<file path="config.mk">
export PLATFORM = asap7
export DESIGN_NAME = mem_bus_arbiter_flat
export DESIGN_NICKNAME = d
export VERILOG_FILES = /design/src/rtl/mem_bus_arbiter_pkg.sv /design/src/rtl/mem_bus_arbiter_if.sv /design/src/rtl/mem_arb_rr.sv /design/src/rtl/mem_bus_arbiter.sv /design/src/flat_wrapper.sv
export SDC_FILE = /design/constraint.sdc
export NUM_CORES = 1
export LEC_CHECK = 0
export BUFFER_PORTS_ARGS = -buffer_cell BUFx2_ASAP7_75t_R
export CORE_MARGIN = 1
export CORE_UTILIZATION = 44
export CORNER = BC
export CTS_BUF_LIST = BUFx16f_ASAP7_75t_R
export CTS_CLUSTER_DIAMETER = 8
export DETAILED_ROUTE_END_ITERATION = 10
export HOLD_SLACK_MARGIN = 5.0
export PLACE_DENSITY_LB_ADDON = 0.2
export SYNTH_ARGS = -nofsm -noshare
export SYNTH_HDL_FRONTEND = slang
export SYNTH_SLANG_ARGS = --single-unit
</file>
<file path="constraint.sdc">
# times in ps, capacitances in fF
create_clock -name clk -period 220 [get_ports clk]
set_input_delay 33 -clock clk [delete_from_list [all_inputs] [get_ports clk]]
set_output_delay 33 -clock clk [all_outputs]
set_load 0.5 [all_outputs]
</file>
<file path="src/rtl/mem_bus_arbiter_pkg.sv">
// Shared encodings for the CPU/external memory arbiter: owners, FSM states, access sizes,
// and the data returned to the owner when a memory access is aborted.
package mem_bus_arbiter_pkg;

    typedef enum logic [1:0] {
        OWN_IR  = 2'd0,
        OWN_DR  = 2'd1,
        OWN_DW  = 2'd2,
        OWN_EXT = 2'd3
    } owner_t;

    typedef enum logic [1:0] {
        ST_IDLE = 2'd0,
        ST_BUSY = 2'd1,
        ST_RESP = 2'd2
    } state_t;

    localparam logic [1:0]  SIZE_BYTE    = 2'b00;
    localparam logic [1:0]  SIZE_HALF    = 2'b01;
    localparam logic [1:0]  SIZE_WORD    = 2'b10;
    localparam logic [31:0] TIMEOUT_FILL = 32'hDEAD_BEEF;

    // Word wins when both size strobes are set.
    function automatic logic [1:0] size_enc(input logic w, input logic hw);
        if (w) return SIZE_WORD;
        if (hw) return SIZE_HALF;
        return SIZE_BYTE;
    endfunction

endpackage

</file>
<file path="src/rtl/mem_bus_arbiter_if.sv">
// Bus bundle between the CPU request bus, the external loader port and the memory controller.
// slave = arbiter view, master = environment (CPU, loader and memory) view.
interface mem_bus_arbiter_if;
    logic        i_read_req;
    logic        i_read_w;
    logic        i_read_hw;
    logic [31:0] i_read_adr;
    logic        d_read_req;
    logic        d_read_w;
    logic        d_read_hw;
    logic [31:0] d_read_adr;
    logic        d_write_req;
    logic        d_write_w;
    logic        d_write_hw;
    logic [31:0] d_write_adr;
    logic [31:0] d_write_data;
    logic        read_valid;
    logic [31:0] read_data;
    logic        write_finish;
    logic        ext_req;
    logic        ext_we;
    logic [31:0] ext_adr;
    logic [31:0] ext_wdata;
    logic        ext_ack;
    logic [31:0] ext_rdata;
    logic        mem_req;
    logic        mem_we;
    logic [1:0]  mem_size;
    logic [31:0] mem_adr;
    logic [31:0] mem_wdata;
    logic        mem_ack;
    logic [31:0] mem_rdata;
    logic        bus_err;

    modport slave (
        input  i_read_req, i_read_w, i_read_hw, i_read_adr,
        input  d_read_req, d_read_w, d_read_hw, d_read_adr,
        input  d_write_req, d_write_w, d_write_hw, d_write_adr, d_write_data,
        output read_valid, read_data, write_finish,
        input  ext_req, ext_we, ext_adr, ext_wdata,
        output ext_ack, ext_rdata,
        output mem_req, mem_we, mem_size, mem_adr, mem_wdata,
        input  mem_ack, mem_rdata,
        output bus_err
    );

    modport master (
        output i_read_req, i_read_w, i_read_hw, i_read_adr,
        output d_read_req, d_read_w, d_read_hw, d_read_adr,
        output d_write_req, d_write_w, d_write_hw, d_write_adr, d_write_data,
        input  read_valid, read_data, write_finish,
        output ext_req, ext_we, ext_adr, ext_wdata,
        input  ext_ack, ext_rdata,
        input  mem_req, mem_we, mem_size, mem_adr, mem_wdata,
        output mem_ack, mem_rdata,
        input  bus_err
    );
endinterface

</file>
<file path="src/rtl/mem_arb_rr.sv">
// Two-way round-robin grant between the CPU side and the external port.
// On a tie the side that did not win last time is granted.
module mem_arb_rr (
    input  logic i_cpu_any,
    input  logic i_ext_req,
    input  logic i_last_ext,
    output logic o_grant_cpu,
    output logic o_grant_ext
);
    assign o_grant_cpu = i_cpu_any && (!i_ext_req || i_last_ext);
    assign o_grant_ext = i_ext_req && (!i_cpu_any || !i_last_ext);
endmodule

</file>
<file path="src/rtl/mem_bus_arbiter.sv">
// Single-ported memory arbiter between CPU (ifetch/load/store) and external loader, one access at a time.
// Define MEM_TIMEOUT_EN to abort accesses that see no mem_ack within TIMEOUT_CYC cycles (sticky bus_err).
module mem_bus_arbiter
    import mem_bus_arbiter_pkg::*;
#(
    parameter int TIMEOUT_CYC = 255
) (
    input logic              clk,
    input logic              rst_n,
    mem_bus_arbiter_if.slave bus
);
    state_t      r_state;
    owner_t      r_owner;
    logic        r_last_ext;
    logic        r_mem_req;
    logic        r_mem_we;
    logic [1:0]  r_mem_size;
    logic [31:0] r_mem_adr;
    logic [31:0] r_mem_wdata;
    logic        r_read_valid;
    logic [31:0] r_read_data;
    logic        r_write_finish;
    logic        r_ext_ack;
    logic [31:0] r_ext_rdata;

    logic        w_cpu_any;
    logic        w_grant_cpu;
    logic        w_grant_ext;
    logic        w_timeout;
    logic [31:0] w_resp_data;
    owner_t      w_cpu_owner;
    logic        w_cpu_we;
    logic [1:0]  w_cpu_size;
    logic [31:0] w_cpu_adr;
    logic [31:0] w_cpu_wdata;

    assign w_cpu_any = bus.d_write_req || bus.d_read_req || bus.i_read_req;

    // CPU issues one request at a time; fixed order only matters if it ever breaks that rule.
    always_comb begin
        w_cpu_owner = OWN_IR;
        w_cpu_we    = 1'b0;
        w_cpu_size  = size_enc(bus.i_read_w, bus.i_read_hw);
        w_cpu_adr   = bus.i_read_adr;
        w_cpu_wdata = '0;
        if (bus.d_write_req) begin
            w_cpu_owner = OWN_DW;
            w_cpu_we    = 1'b1;
            w_cpu_size  = size_enc(bus.d_write_w, bus.d_write_hw);
            w_cpu_adr   = bus.d_write_adr;
            w_cpu_wdata = bus.d_write_data;
        end else if (bus.d_read_req) begin
            w_cpu_owner = OWN_DR;
            w_cpu_size  = size_enc(bus.d_read_w, bus.d_read_hw);
            w_cpu_adr   = bus.d_read_adr;
        end
    end

    mem_arb_rr u_rr (
        .i_cpu_any  (w_cpu_any),
        .i_ext_req  (bus.ext_req),
        .i_last_ext (r_last_ext),
        .o_grant_cpu(w_grant_cpu),
        .o_grant_ext(w_grant_ext)
    );

`ifdef MEM_TIMEOUT_EN
    localparam logic [7:0] TMO_LOAD = 8'(TIMEOUT_CYC - 1);

    logic [7:0] r_tmo_cnt;
    logic       r_bus_err;

    // Down-counter loaded at grant; reaching zero while still BUSY means the memory never answered.
    always_ff @(posedge clk or negedge rst_n) begin
        if (!rst_n) begin
            r_tmo_cnt <= '0;
            r_bus_err <= 1'b0;
        end else begin
            if (r_state == ST_IDLE && (w_grant_cpu || w_grant_ext))
                r_tmo_cnt <= TMO_LOAD;
            else if (r_state == ST_BUSY && r_tmo_cnt != 8'd0)
                r_tmo_cnt <= r_tmo_cnt - 8'd1;
            if (w_timeout)
                r_bus_err <= 1'b1;
        end
    end

    assign w_timeout   = (r_state == ST_BUSY) && !bus.mem_ack && (r_tmo_cnt == 8'd0);
    assign bus.bus_err = r_bus_err;
`else
    assign w_timeout   = 1'b0;
    assign bus.bus_err = 1'b0;
`endif

    assign w_resp_data = bus.mem_ack ? bus.mem_rdata : TIMEOUT_FILL;

    always_ff @(posedge clk or negedge rst_n) begin
        if (!rst_n) begin
            r_state        <= ST_IDLE;
            r_owner        <= OWN_IR;
            r_last_ext     <= 1'b1;
            r_mem_req      <= 1'b0;
            r_mem_we       <= 1'b0;
            r_mem_size     <= '0;
            r_mem_adr      <= '0;
            r_mem_wdata    <= '0;
            r_read_valid   <= 1'b0;
            r_read_data    <= '0;
            r_write_finish <= 1'b0;
            r_ext_ack      <= 1'b0;
            r_ext_rdata    <= '0;
        end else begin
            r_read_valid   <= 1'b0;
            r_write_finish <= 1'b0;
            r_ext_ack      <= 1'b0;
            case (r_state)
                ST_IDLE: begin
                    if (w_grant_cpu || w_grant_ext) begin
                        r_last_ext <= w_grant_ext;
                        r_mem_req  <= 1'b1;
                        r_state    <= ST_BUSY;
                        if (w_grant_ext) begin
                            r_owner     <= OWN_EXT;
                            r_mem_we    <= bus.ext_we;
                            r_mem_size  <= SIZE_WORD;
                            r_mem_adr   <= bus.ext_adr;
                            r_mem_wdata <= bus.ext_wdata;
                        end else begin
                            r_owner     <= w_cpu_owner;
                            r_mem_we    <= w_cpu_we;
                            r_mem_size  <= w_cpu_size;
                            r_mem_adr   <= w_cpu_adr;
                            r_mem_wdata <= w_cpu_wdata;
                        end
                    end
                end
                ST_BUSY: begin
                    if (bus.mem_ack || w_timeout) begin
                        r_mem_req <= 1'b0;
                        r_state   <= ST_RESP;
                        case (r_owner)
                            OWN_IR, OWN_DR: begin
                                r_read_valid <= 1'b1;
                                r_read_data  <= w_resp_data;
                            end
                            OWN_DW: r_write_finish <= 1'b1;
                            default: begin
                                r_ext_ack <= 1'b1;
                                if (!r_mem_we)
                                    r_ext_rdata <= w_resp_data;
                            end
                        endcase
                    end
                end
                ST_RESP: r_state <= ST_IDLE;
                default: r_state <= ST_IDLE;
            endcase
        end
    end

    assign bus.mem_req      = r_mem_req;
    assign bus.mem_we       = r_mem_we;
    assign bus.mem_size     = r_mem_size;
    assign bus.mem_adr      = r_mem_adr;
    assign bus.mem_wdata    = r_mem_wdata;
    assign bus.read_valid   = r_read_valid;
    assign bus.read_data    = r_read_data;
    assign bus.write_finish = r_write_finish;
    assign bus.ext_ack      = r_ext_ack;
    assign bus.ext_rdata    = r_ext_rdata;

endmodule

</file>
<file path="src/flat_wrapper.sv">
// flat-port wrapper written by rule: the top's interface ports become plain ports
module mem_bus_arbiter_flat import mem_bus_arbiter_pkg::*;
#(
    parameter int TIMEOUT_CYC = 255
)
  (clk, rst_n, bus_i_read_req, bus_i_read_w, bus_i_read_hw, bus_i_read_adr, bus_d_read_req, bus_d_read_w, bus_d_read_hw, bus_d_read_adr, bus_d_write_req, bus_d_write_w, bus_d_write_hw, bus_d_write_adr, bus_d_write_data, bus_read_valid, bus_read_data, bus_write_finish, bus_ext_req, bus_ext_we, bus_ext_adr, bus_ext_wdata, bus_ext_ack, bus_ext_rdata, bus_mem_req, bus_mem_we, bus_mem_size, bus_mem_adr, bus_mem_wdata, bus_mem_ack, bus_mem_rdata, bus_bus_err);
  mem_bus_arbiter_if bus_i ();
  input logic clk;
  input logic rst_n;
  input wire logic [$bits(bus_i.i_read_req)-1:0] bus_i_read_req;
  input wire logic [$bits(bus_i.i_read_w)-1:0] bus_i_read_w;
  input wire logic [$bits(bus_i.i_read_hw)-1:0] bus_i_read_hw;
  input wire logic [$bits(bus_i.i_read_adr)-1:0] bus_i_read_adr;
  input wire logic [$bits(bus_i.d_read_req)-1:0] bus_d_read_req;
  input wire logic [$bits(bus_i.d_read_w)-1:0] bus_d_read_w;
  input wire logic [$bits(bus_i.d_read_hw)-1:0] bus_d_read_hw;
  input wire logic [$bits(bus_i.d_read_adr)-1:0] bus_d_read_adr;
  input wire logic [$bits(bus_i.d_write_req)-1:0] bus_d_write_req;
  input wire logic [$bits(bus_i.d_write_w)-1:0] bus_d_write_w;
  input wire logic [$bits(bus_i.d_write_hw)-1:0] bus_d_write_hw;
  input wire logic [$bits(bus_i.d_write_adr)-1:0] bus_d_write_adr;
  input wire logic [$bits(bus_i.d_write_data)-1:0] bus_d_write_data;
  output wire logic [$bits(bus_i.read_valid)-1:0] bus_read_valid;
  output wire logic [$bits(bus_i.read_data)-1:0] bus_read_data;
  output wire logic [$bits(bus_i.write_finish)-1:0] bus_write_finish;
  input wire logic [$bits(bus_i.ext_req)-1:0] bus_ext_req;
  input wire logic [$bits(bus_i.ext_we)-1:0] bus_ext_we;
  input wire logic [$bits(bus_i.ext_adr)-1:0] bus_ext_adr;
  input wire logic [$bits(bus_i.ext_wdata)-1:0] bus_ext_wdata;
  output wire logic [$bits(bus_i.ext_ack)-1:0] bus_ext_ack;
  output wire logic [$bits(bus_i.ext_rdata)-1:0] bus_ext_rdata;
  output wire logic [$bits(bus_i.mem_req)-1:0] bus_mem_req;
  output wire logic [$bits(bus_i.mem_we)-1:0] bus_mem_we;
  output wire logic [$bits(bus_i.mem_size)-1:0] bus_mem_size;
  output wire logic [$bits(bus_i.mem_adr)-1:0] bus_mem_adr;
  output wire logic [$bits(bus_i.mem_wdata)-1:0] bus_mem_wdata;
  input wire logic [$bits(bus_i.mem_ack)-1:0] bus_mem_ack;
  input wire logic [$bits(bus_i.mem_rdata)-1:0] bus_mem_rdata;
  output wire logic [$bits(bus_i.bus_err)-1:0] bus_bus_err;
  assign bus_i.i_read_req = bus_i_read_req;
  assign bus_i.i_read_w = bus_i_read_w;
  assign bus_i.i_read_hw = bus_i_read_hw;
  assign bus_i.i_read_adr = bus_i_read_adr;
  assign bus_i.d_read_req = bus_d_read_req;
  assign bus_i.d_read_w = bus_d_read_w;
  assign bus_i.d_read_hw = bus_d_read_hw;
  assign bus_i.d_read_adr = bus_d_read_adr;
  assign bus_i.d_write_req = bus_d_write_req;
  assign bus_i.d_write_w = bus_d_write_w;
  assign bus_i.d_write_hw = bus_d_write_hw;
  assign bus_i.d_write_adr = bus_d_write_adr;
  assign bus_i.d_write_data = bus_d_write_data;
  assign bus_read_valid = bus_i.read_valid;
  assign bus_read_data = bus_i.read_data;
  assign bus_write_finish = bus_i.write_finish;
  assign bus_i.ext_req = bus_ext_req;
  assign bus_i.ext_we = bus_ext_we;
  assign bus_i.ext_adr = bus_ext_adr;
  assign bus_i.ext_wdata = bus_ext_wdata;
  assign bus_ext_ack = bus_i.ext_ack;
  assign bus_ext_rdata = bus_i.ext_rdata;
  assign bus_mem_req = bus_i.mem_req;
  assign bus_mem_we = bus_i.mem_we;
  assign bus_mem_size = bus_i.mem_size;
  assign bus_mem_adr = bus_i.mem_adr;
  assign bus_mem_wdata = bus_i.mem_wdata;
  assign bus_i.mem_ack = bus_mem_ack;
  assign bus_i.mem_rdata = bus_mem_rdata;
  assign bus_bus_err = bus_i.bus_err;
  mem_bus_arbiter #(.TIMEOUT_CYC(TIMEOUT_CYC)) u_core (.clk(clk), .rst_n(rst_n), .bus(bus_i));
endmodule
</file>
==> results.md, run 1 <==
* Diode count at 0
* Number of vias in the routed layout at about 9300
* Power density over cell area at ~37000 nW/um2
* Post-route setup slack at 18.3 ps
* Cells along the critical path: OR2x2 > OR5x2 > BUFx6f > NAND2x1 > OA21x2
* Worst slew pin tran at about 140 ps
* Family with the most delay on the worst path: simple AND/OR/NAND/NOR gates
* Worst slack, placed at 29.1 ps
* Critical setup path kind: reg2reg
* Via count of the first global-routing pass at 8789
* Critical Path Sink Type: register
* Worst Hold Margin at roughly 10 ps
* Final net count at ~1500
* Outcome: completed
* Quantity of I/O buffers inserted on ports at ~370
* Accumulated negative setup slack at 0 ps
* Top cell types by occurrence after synthesis: INVx1_ASAP7_75t_R (147), DFFASRHQNx1_ASAP7_75t_R (140), AO21x1_ASAP7_75t_R (99)
* Total length of routed wires at 2980 um
* Highest cell delay on the worst timing path at 45 ps
* Starting density of the core at 45.0%
* Top flip-flop cell by instance count after synthesis: DFFASRHQNx1_ASAP7_75t_R
* Post-route DRC violation count at 0
* Total buffers and inverters traversed by the critical path at 1
* Area of the mapped netlist at about 110 um2
* Sequential-to-total area share from yosys stat at 49.1%
* Area fraction of the dominant cell type after synthesis at approximately half
* Worst-case register-to-register setup slack at about 18 ps
* Hold Path Class: in2async
* M2 WL at 1010 um
* Synth area leader: DFFASRHQNx1_ASAP7_75t_R
* Final weighted congestion in routability-driven placement at 0.573
* Maximum number of pins on one net before global-route repair at 44
* DR pass1 iterations at 4
* Count of pins on the block boundary at 374
* Overall Global Routing Usage at 11.4%
* Avg Inst Size Synth at 0.141 um2
* Cell at the slowest stage of the critical path: DFFASRHQNx1_ASAP7_75t_R
* Share of layout cells above drive strength 1 at 51.3%
* Number of buffers inserted during clock tree synthesis at 17
* Core Box Area at 240 um2
* Library cells used by synthesis at 30
* Leak Pwr at 75.1 nW
* Total grt overflow at 0
* Number of nets still failing antenna checks after routing at 0
* Wire length per cell at 2.08 um
* Die height at ~18 um
* Max Slew Vio Count at 0
* HPWL reported at the end of detailed placement at 2250 um
* CP Launch Type: register
* Number of DRC violations after detailed-routing iteration 0 at 216
* Clock transition at path regs at 10 ps
* Horizontal die dimension at approximately 18 um
* Top area cells in the synthesized netlist: DFFASRHQNx1_ASAP7_75t_R (49%), AO21x1_ASAP7_75t_R (8.0%), OA21x2_ASAP7_75t_R (6.6%)
* Leading cell type by number of instances after synthesis: INVx1_ASAP7_75t_R
* Reg2Reg Capture Point: u_core.bus.ext_rdata[12]
* Clock insertion delay at the later pin of the skew report at 46 ps
* Worst reg2reg path depth at 5
* M4 wire length at 448 um
* Post-CTS setup repair buffer count at 0
* Placement-stage cell area at around 140 um2
* Highest ir drop seen on vdd at 15500 uV
* Number of instances in the synthesized netlist at 769
* Data required time of the worst path at 251 ps
* Critical-path maximum fanout at 43
* Clock tree root buffer cell: BUFx16f_ASAP7_75t_R
* Max Clock Skew at 3.57 ps
* Highest layer used for signal routing: M5
* Max capacitance violation total at 0
* FF+latch count, synth at 140
* M3 Routed Length at 1320 um
* Worst slew margin at 57.7%
* Upper clock frequency limit at 4960 MHz
* Final cycle utilization of the critical path at between 90% and 100%
* Arrival time worst endpoint at approximately 230 ps
* Area growth, synth to finish at 41.6%
* Number of setup violations in the final report at 0
* Final hold violations at 0
* Source of the worst register-to-register timing path: u_core.r_owner[0]
* Minimum clock period after layout at just over 200 ps
* Finished layout cell area at 153 um2
* Via density per instance at between 6 and 7
* Global-route wire length before repair at 4600 um
* Total number of placement rows at between 50 and 60
* Die Outline Area at 312 um2
* Number of gates given a new drive strength after cts at 0
* Setup repair after global routing missed its margin: false
* Synth async-reset ratio at 100%
* Clock tree from TritonCTS: built
* Maximum buffer depth of the clock tree at 2
* Clock sink total at 140
* Number of synthesis warnings at 1
* H-tree Lvls at 4
==> how the worst max path moves through the flow <==
| stage | from | endpoint | cells past startpoint |
|---|---|---|---|
| floorplan | u_core.r_owner[1] | u_core.bus.ext_rdata[10] | 6 |
| global placement | bus_d_read_req | u_core.bus.mem_adr[21] | 7 |
| detailed placement | bus_d_read_req | u_core.bus.mem_adr[0] | 7 |
| CTS | u_core.r_owner[0] | u_core.bus.ext_rdata[1] | 5 |
| global route | u_core.r_owner[0] | u_core.bus.ext_rdata[8] | 5 |
| finish | u_core.r_owner[0] | u_core.bus.ext_rdata[12] | 5 |
==> cells by family after synthesis <==
| logic type | synth area share [%] |
|---|---|
| compound gates | 27.8 |
| buf+inv | 11.1 |
| other cells | 0.0809 |
| simple gates | 12.0 |
| flops | 49.1 |
==> worst reg2reg max path, stage by stage (launching register included) <==
cell                     delay (ps)
DFFASRHQNx1_ASAP7_75t_R          45
OR2x2_ASAP7_75t_R                21
OR5x2_ASAP7_75t_R                41
BUFx6f_ASAP7_75t_R               24
NAND2x1_ASAP7_75t_R              38
OA21x2_ASAP7_75t_R               18
==> cell type report <==
type	instances	area (um2)
Fill cell	1344	87.1
Sequential cell	140	53.1
Multi-Input combinational cell	420	43.0
Timing Repair Buffer	433	32.6
Inverter	148	6.52
Tie cell	141	6.17
Clock buffer	17	5.45
Tap cell	114	3.32
Clock inverter	15	2.97
==> routing by layer <==
layer  GRT usage, %  vias up
M3             20.5      792
M2             24.5     4812
M6                0        0
M1                -     3486
M5             4.86        0
M7                0        -
M4             6.89      221
==> repair_timing <==
action                                 in CTS  in global routing
setup endpoints to repair                   0                  0
hold buffers                               36                  0
endpoints found under the hold margin      58                  0
==> where the power goes <==
part / leakage [nW] / total [W] / internal, W / switching (W)
logic: 51.6 / 0.00250 / 0.00141 / 0.00109
registers: 16.7 / 0.00188 / 0.00168 / 0.000201
clock network: 6.78 / 0.00128 / 0.000757 / 0.000520
==> cells in the final DEF, fill, tap and decap left out, types with 2 or more instances in the layout <==
cell type and count:
AND2x2_ASAP7_75t_R 35, AND3x1_ASAP7_75t_R 34, AO21x1_ASAP7_75t_R 99, AO221x1_ASAP7_75t_R 33, BUFx16f_ASAP7_75t_R 17, BUFx2_ASAP7_75t_R 407
BUFx3_ASAP7_75t_R 15, BUFx6f_ASAP7_75t_R 11, CKINVDCx5p33_ASAP7_75t_R 4, CKINVDCx6p67_ASAP7_75t_R 2, DFFASRHQNx1_ASAP7_75t_R 140, INVx1_ASAP7_75t_R 148
INVx4_ASAP7_75t_R 5, INVx5_ASAP7_75t_R 2, NAND2x1_ASAP7_75t_R 35, OA211x2_ASAP7_75t_R 33, OA21x2_ASAP7_75t_R 70, OA22x2_ASAP7_75t_R 33
OAI21x1_ASAP7_75t_R 2, OR2x2_ASAP7_75t_R 35, OR4x1_ASAP7_75t_R 2, TIEHIx1_ASAP7_75t_R 140
==> registers in the layout (all words and copies together) (netlist names), 2 cells and up <==
signal,count
u_core.bus.mem_adr,32
u_core.bus.mem_size,2
u_core.bus.mem_wdata,32
u_core.bus.ext_rdata,32
u_core.r_state,2
u_core.bus.read_data,32
u_core.r_owner,2
==> per-stage QoR <==
stage | util, % | power, W | instances
floorplan | - | 0.00362 | 908
global placement | 59.2 | 0.00437 | 1360
detailed placement | 59.2 | 0.00439 | 1360
CTS | 63.8 | 0.00568 | 1428
global route | 63.8 | 0.00584 | 1428
finish | 63.8 | 0.00565 | 1428
No activity file was read; power rests on OpenSTA's default activity.
==> run 2: changes to the inputs <==
--- a/config.mk
+++ b/config.mk
@@ -5,6 +5,7 @@
 export SDC_FILE = /design/constraint.sdc
 export NUM_CORES = 1
 export LEC_CHECK = 0
+export ABC_AREA = 1
 export BUFFER_PORTS_ARGS = -buffer_cell BUFx2_ASAP7_75t_R
 export CORE_MARGIN = 1
 export CORE_UTILIZATION = 44
==> run 2 against run 1 <==
Non-clock buffer count is 57 higher. Die area is 14% higher. Power increased by 7.5%. Setup slack better by 3.9 ps. Register-to-register slack better by 4 ps. Largest cell class is now multi-input combinational cells.
==> results.md, run 2 <==
* Critical-path maximum fanout at 23 (-47%)
* Quantity of I/O buffers inserted on ports at 372 (unchanged)
* Utilization after layout at 61.4% (-2.3 points)
* Number of buffers inserted during clock tree synthesis at 17 (unchanged)
* Accumulated negative setup slack at 0 ps (unchanged)
* Overall Global Routing Usage at 11.1% (-0.32 points)
* Maximum buffer depth of the clock tree at 2 (unchanged)
* Number of DRC violations after detailed-routing iteration 0 at 134 (-38%)
* Number of vias in the routed layout at 10317 (+11%)
* Final hold violations at 0 (unchanged)
* Share of layout cells above drive strength 1 at 38.0% (-13 points)
* Max Slew Vio Count at 0 (unchanged)
* Number of nets still failing antenna checks after routing at 0 (unchanged)
* CP Launch Type: register
* Wire length per cell at 1.87 um (-10%)
* Via count of the first global-routing pass at 10080 (+15%)
* Minimum clock period after layout at 198 ps (-3.87 ps)
* Count of pins on the block boundary at 374 (unchanged)
* Number of setup violations in the final report at 0 (unchanged)
* Source of the worst register-to-register timing path: u_core.r_state[0]
* Max capacitance violation total at 0 (unchanged)
* Worst slew pin tran at 105 ps (-30.4 ps)
* Worst Hold Margin at 5.90 ps (-4.22 ps)
* Final Non-Filler Cells at 1699 (+19%)
* Via density per instance at 6.07 (-6.9%)
* Setup repair after global routing missed its margin: false
* Diode count at 0 (unchanged)
* Library cells used by synthesis at 20 (-33%)
* Cells along the critical path: AND2x2 > INVx1 > AOI21x1 > BUFx24 > OAI21x1 > OAI21x1 > BUFx2
* Synth area leader: DFFASRHQNx1_ASAP7_75t_R
* Avg Inst Size Synth at 0.127 um2 (-9.4%)
* Outcome: completed
* Total grt overflow at 0 (unchanged)
* Most common cell after layout, fill and taps aside: BUFx2_ASAP7_75t_R
* # placed instances at 1576 (+16%)
* FF+latch count, synth at 140 (unchanged)
* Core Box Area at 281 um2 (+17%)
* Synth async-reset ratio at 100% (unchanged)
* Worst slew margin at 67.2% (+9.5 points)
* Worst-case register-to-register setup slack at 22 ps (+4 ps)
* Horizontal die dimension at 18.8 um (+6.6%)
* Total chip power at 0.00608 W (+7.5%)
* DR pass1 iterations at 4 (unchanged)
* Sequential-to-total area share from yosys stat at 42.5% (-6.5 points)
* HPWL reported at the end of detailed placement at 2430 um (+7.9%)
* Total number of placement rows at 62 (+8.8%)
* Max Clock Skew at 3.62 ps (+0.0529 ps)
* Area fraction of the dominant cell type after synthesis at 42.5% (-6.5 points)
* Hold Path Class: in2async
* Post-route DRC violation count at 0 (unchanged)
* Cell repeated most along the worst path: OAI21x1_ASAP7_75t_R
* Clock sink total at 140 (unchanged)
* Starting density of the core at 44.4% (-0.65 points)
* Highest cell delay on the worst timing path at 44 ps (about the same)
* Critical setup path kind: reg2reg
* Commonest cells after routing, fill and taps aside: BUFx2_ASAP7_75t_R (460), INVx1_ASAP7_75t_R (183), DFFASRHQNx1_ASAP7_75t_R (140), TIEHIx1_ASAP7_75t_R (140), NAND2x1_ASAP7_75t_R (136)
* Power density over cell area at 35200 nW/um2 (-4.7%)
* Highest ir drop seen on vdd at 13400 uV (-14%)
* H-tree Lvls at 4 (unchanged)
* Final cycle utilization of the critical path at 89.9% (-1.8 points)
* Maximum number of pins on one net before global-route repair at 49 (+11%)
* Number of instances in the synthesized netlist at 979 (+27%)
* Leak Pwr at 86.1 nW (+15%)
* Reg2Reg Capture Point: u_core.bus.mem_wdata[29]
* Final net count at 1800 (+17%)
* Clock tree from TritonCTS: built
* Die height at 18.8 um (+6.6%)
* Critical Path Sink Type: register
* Top flip-flop cell by instance count after synthesis: DFFASRHQNx1_ASAP7_75t_R
* Cell at the slowest stage of the critical path: DFFASRHQNx1_ASAP7_75t_R
* Top area cells in the synthesized netlist: DFFASRHQNx1_ASAP7_75t_R (43%), AOI21x1_ASAP7_75t_R (11%), NAND2x1_ASAP7_75t_R (9.6%)
* Number of synthesis warnings at 1 (unchanged)
* Area growth, synth to finish at 38.5%
* Total length of routed wires at 3180 um (+6.9%)
* Worst reg2reg path depth at 7 (+2)
* Final weighted congestion in routability-driven placement at 0.554 (-3.3%)
* Arrival time worst endpoint at 229 ps (-4 ps)
* Clock transition at path regs at 9 ps (about the same)
* Top cell types by occurrence after synthesis: INVx1_ASAP7_75t_R (180), DFFASRHQNx1_ASAP7_75t_R (140), NAND2x1_ASAP7_75t_R (137)
* Clock insertion delay at the later pin of the skew report at 46 ps (about the same)
* Data required time of the worst path at 251 ps (about the same)
* Upper clock frequency limit at 5060 MHz (+2.0%)
* Die Outline Area at 355 um2 (+14%)
* Leading cell type by number of instances after synthesis: INVx1_ASAP7_75t_R
* Area of the mapped netlist at 125 um2 (+15%)
* Clock tree root buffer cell: BUFx16f_ASAP7_75t_R
* Global-route wire length before repair at 5080 um (+10%)
-- run 2: cell types whose count changed after synthesis, moves of 35 or more --
| cell | change |
|---|---|
| AOI21x1_ASAP7_75t_R | +113 |
| NOR2x1_ASAP7_75t_R | +111 |
| NAND2x1_ASAP7_75t_R | +102 |
| OAI21x1_ASAP7_75t_R | +78 |
| AO21x1_ASAP7_75t_R | -66 |
| OA21x2_ASAP7_75t_R | -35 |
| OR2x2_ASAP7_75t_R | -35 |
-- run 2: per-layer routing --
metal | up-vias | GRT usage [%] | part of all wire [%] | wire length, um
M1 | 4027 | - | - | -
M2 | 5304 | 23.3 | 34 | 1090
M3 | 748 | 21.1 | 46 | 1480
M4 | 236 | 5.61 | 13 | 403
M5 | 2 | 4.90 | 6.8 | 215
M6 | 0 | 0 | 0 | 0
M7 | - | 0 | 0 | 0
-- run 2: cells by family after synthesis --
family	share of synthesized area, %
simple gates	23.2
compound gates	23.4
buf+inv	10.8
flops	42.5
other cells	0.0701
-- run 2: layout make-up --
class / count / area, um2
fillers: 1604 / 108
multi-input cells: 592 / 58.2
tie cells: 141 / 6.17
inverters: 180 / 7.87
repair buffers: 490 / 37.3
flip-flops and latches: 140 / 53.1
clock buffers: 17 / 5.45
well taps: 124 / 3.62
clock inverters: 15 / 1.05
-- run 2: worst max-delay path by stage --
stage                            startpoint                       end  slack (ps)  cells past startpoint
final                     u_core.r_state[0]  u_core.bus.mem_wdata[29]          22                      7
after global routing      u_core.r_state[1]  u_core.bus.mem_wdata[29]          15                      7
after CTS                 u_core.r_state[0]  u_core.bus.mem_wdata[27]          31                      7
after detailed placement    bus_d_write_req    u_core.bus.mem_size[1]          37                      6
after global placement      bus_d_write_req         u_core.r_owner[0]          39                      6
after floorplan           u_core.r_state[0]   u_core.bus.mem_wdata[4]          45                      8
-- run 2: report_power, final --
part | leakage [nW] | switching [W] | internal (W)
Sequential | 16.4 | 0.000192 | 0.00166
Combinational | 63.4 | 0.00164 | 0.00139
Clock | 6.23 | 0.000459 | 0.000734
-- run 2: worst max-delay path, delay by kind of cell, from the launching register on --
| kind | cells | cell delay, ps |
|---|---|---|
| simple gates | 1 | 21 |
| compound gates | 3 | 52 |
| buf+inv | 3 | 51 |
| flops | 1 | 44 |
-- run 2: repair_timing --
item                                    CTS  global route
gates resized for setup                   0             0
hold endpoints to repair                 95             0
endpoints found under the setup margin    0            22
hold buffers                             89             0
setup buffers                             0             1
-- run 2: through the flow --
stage,worst slack [ps],cell area (um2)
2_1_floorplan,44.6,131
3_3_place_gp,38.5,159
3_5_place_dp,36.8,159
4_1_cts,30.7,172
5_1_grt,14.6,173
6_report,22.2,173
==> run 3: changes to the inputs <==
--- a/config.mk
+++ b/config.mk
@@ -5,10 +5,9 @@
 export SDC_FILE = /design/constraint.sdc
 export NUM_CORES = 1
 export LEC_CHECK = 0
-export ABC_AREA = 1
 export BUFFER_PORTS_ARGS = -buffer_cell BUFx2_ASAP7_75t_R
 export CORE_MARGIN = 1
-export CORE_UTILIZATION = 44
+export CORE_UTILIZATION = 45
 export CORNER = BC
 export CTS_BUF_LIST = BUFx16f_ASAP7_75t_R
 export CTS_CLUSTER_DIAMETER = 8
==> run 3 against run 2 <==
Flip-flop and latch count did not move. Sequential power barely moved. Die area fell by 14%. Via count fell by 11%. Power fell by 7.1%. Clock skew rose by 1.2 ps. Worst hold slack improved by 2.6 ps. First-iteration DRC count rose by 43%. Non-clock buffer count fell by 58. Routed wire length fell by 8.3%. Combinational power fell by 18%.
==> results.md, run 3 (synthesized netlist as in run 1, its figures left out) <==
* Commonest cells after routing, fill and taps aside: BUFx2_ASAP7_75t_R (407), INVx1_ASAP7_75t_R (148), DFFASRHQNx1_ASAP7_75t_R (140), TIEHIx1_ASAP7_75t_R (140), AO21x1_ASAP7_75t_R (99)
* Post-route DRC violation count at 0 (unchanged)
* Placement-stage cell area at 142 um2 (-11%)
* Die Outline Area at 306 um2 (-14%)
* H-tree Lvls at 4 (unchanged)
* Number of vias in the routed layout at 9212 (-11%)
* Clock sink total at 140 (unchanged)
* Number of gates given a new drive strength after cts at 0 (unchanged)
* M3 Resource Use GR at 21.0% (-0.025 points)
* Critical-path maximum fanout at 30 (+30%)
* M2 Use GR at 24.2% (+0.91 points)
* Number of setup violations in the final report at 0 (unchanged)
* Critical Path Sink Type: register
* Number of nets still failing antenna checks after routing at 0 (unchanged)
* Utilization after layout at 64.4% (+3.0 points)
* Number of buffers inserted during clock tree synthesis at 17 (unchanged)
* Data required time of the worst path at 250 ps (about the same)
* Count of pins on the block boundary at 374 (unchanged)
* Wire length per cell at 2.04 um (+9.2%)
* Final cycle utilization of the critical path at 91.4% (+1.4 points)
* Worst slew pin tran at 110 ps (+5.53 ps)
* Finished layout cell area at 153 um2 (-11%)
* Power density over cell area at 36900 nW/um2 (+4.8%)
* Highest ir drop seen on vdd at 14900 uV (+11%)
* Clock transition at path regs at 13 ps (+4 ps)
* Upper clock frequency limit at 4980 MHz (-1.6%)
* Number of DRC violations after detailed-routing iteration 0 at 191 (+43%)
* DR pass1 iterations at 4 (unchanged)
* CP Launch Type: register
* Global-route M4 utilization at 7.29% (+1.7 points)
* Arrival time worst endpoint at 231 ps (+2 ps)
* Reg2Reg Capture Point: u_core.bus.ext_rdata[16]
* Final weighted congestion in routability-driven placement at 0.574 (+3.5%)
* Hold Path Class: in2reg
* Via density per instance at 6.46 (+6.3%)
* Horizontal die dimension at 17.5 um (-7.1%)
* Share of layout cells above drive strength 1 at 51.3% (+13 points)
* Max Clock Skew at 4.80 ps (+1.18 ps)
* Overall Global Routing Usage at 11.5% (+0.39 points)
* Quantity of I/O buffers inserted on ports at 372 (unchanged)
* Leak Pwr at 75.4 nW (-12%)
* Global-route wire length before repair at 4510 um (-11%)
* Most utilized layer in the global route result: M2
* Total number of placement rows at 57 (-8.1%)
* Clock tree root buffer cell: BUFx16f_ASAP7_75t_R
* Critical setup path kind: reg2reg
* Minimum clock period after layout at 201 ps (+3.19 ps)
* Final hold violations at 0 (unchanged)
* Post-route setup slack at 19.0 ps (-3.19 ps)
* Starting density of the core at 45.5% (+1.1 points)
* Total length of routed wires at 2920 um (-8.3%)
* Clock tree from TritonCTS: built
* Clock insertion delay at the later pin of the skew report at 47 ps (about the same)
* Maximum buffer depth of the clock tree at 2 (unchanged)
* Diode count at 0 (unchanged)
* Worst setup endpoint: u_core.bus.ext_rdata[16]
* Accumulated negative setup slack at 0 ps (unchanged)
* Worst reg2reg path depth at 5 (-2)
* Die height at 17.5 um (-7.1%)
* Source of the worst register-to-register timing path: u_core.r_owner[1]
* Final Non-Filler Cells at 1427 (-16%)
* Worst slew margin at 65.5% (-1.7 points)
* Outcome: completed
* Worst setup startpoint: u_core.r_owner[1]
* Setup repair after global routing missed its margin: false
* Core Box Area at 238 um2 (-15%)
* Worst slack, placed at 26.0 ps (-10.8 ps)
* # placed instances at 1359 (-14%)
* Final net count at 1538 (-15%)
* Via count of the first global-routing pass at 8789 (-13%)
* Worst-case register-to-register setup slack at 19 ps (-3 ps)
* Max Slew Vio Count at 0 (unchanged)
* HPWL reported at the end of detailed placement at 2220 um (-8.5%)
* Fill count at 1362 (-15%)
* Maximum number of pins on one net before global-route repair at 58 (+18%)
* Max capacitance violation total at 0 (unchanged)
* Most common cell after layout, fill and taps aside: BUFx2_ASAP7_75t_R
* Total grt overflow at 0 (unchanged)
* Area growth, synth to finish at 41.6%
run 3: cell types whose count changed in the layout (fill, tap and decap cells not counted), sizes merged, moves of 38 or more:
cell,before,now
AO21,33,99
INV,195,157
OAI21,80,2
NAND2,137,36
AOI21,114,1
BUF,507,449
NOR2,113,1
run 3: critical path, stage by stage (launching register included):
cell	delay [ps]
DFFASRHQNx1_ASAP7_75t_R	45
OR2x2_ASAP7_75t_R	19
OR5x2_ASAP7_75t_R	41
BUFx3_ASAP7_75t_R	33
NAND2x1_ASAP7_75t_R	18
OA21x2_ASAP7_75t_R	18
run 3: worst min-delay path by stage:
| stage | cells past startpoint | startpoint | to | slack (ps) |
|---|---|---|---|---|
| after detailed placement | 1 | u_core.bus.mem_size[1] | u_core.bus.mem_size[1] | 38 |
| after global routing | 3 | bus_d_write_data[11] | u_core.bus.mem_wdata[11] | 6 |
| after floorplan | 0 | rst_n | u_core.r_last_ext | 7 |
| final | 3 | bus_d_write_data[0] | u_core.bus.mem_wdata[0] | 9 |
| after global placement | 1 | u_core.bus.mem_req | u_core.bus.mem_req | 38 |
| after CTS | 2 | rst_n | u_core.bus.read_data[0] | 5 |
run 3: repair_timing:
action | CTS | global route
endpoints found under the hold margin | 55 | 2
setup buffers | 0 | 0
hold buffers | 35 | 1
run 3: power breakdown:
part           switching [W]  internal (W)
combinational        0.00108       0.00141
clock               0.000516      0.000757
sequential          0.000202       0.00167
run 3: layout make-up:
cell class | count | area [um2] | area share (%)
sequential | 140 | 53.1 | 34.7
multi-input combinational | 420 | 43.0 | 28.1
timing repair buffer | 432 | 32.8 | 21.4
inverter | 148 | 6.52 | 4.26
tie | 141 | 6.17 | 4.03
clock buffer | 17 | 5.45 | 3.56
tap | 114 | 3.32 | 2.17
clock inverter | 15 | 2.76 | 1.80
run 3: per-stage QoR:
stage          hold slack (ps)  total power [W]
2_1_floorplan             7.21          0.00362
3_3_place_gp              38.4          0.00437
3_5_place_dp              38.5          0.00438
4_1_cts                   5.32          0.00567
5_1_grt                   5.75          0.00584
6_report                  8.54          0.00564
run 3: routing by layer:
metal | part of all wire, % | routed length (um)
M2 | 32 | 948
M3 | 44 | 1280
M4 | 17 | 485
M5 | 6.8 | 199
M6 | 0 | 0
M7 | 0 | 0
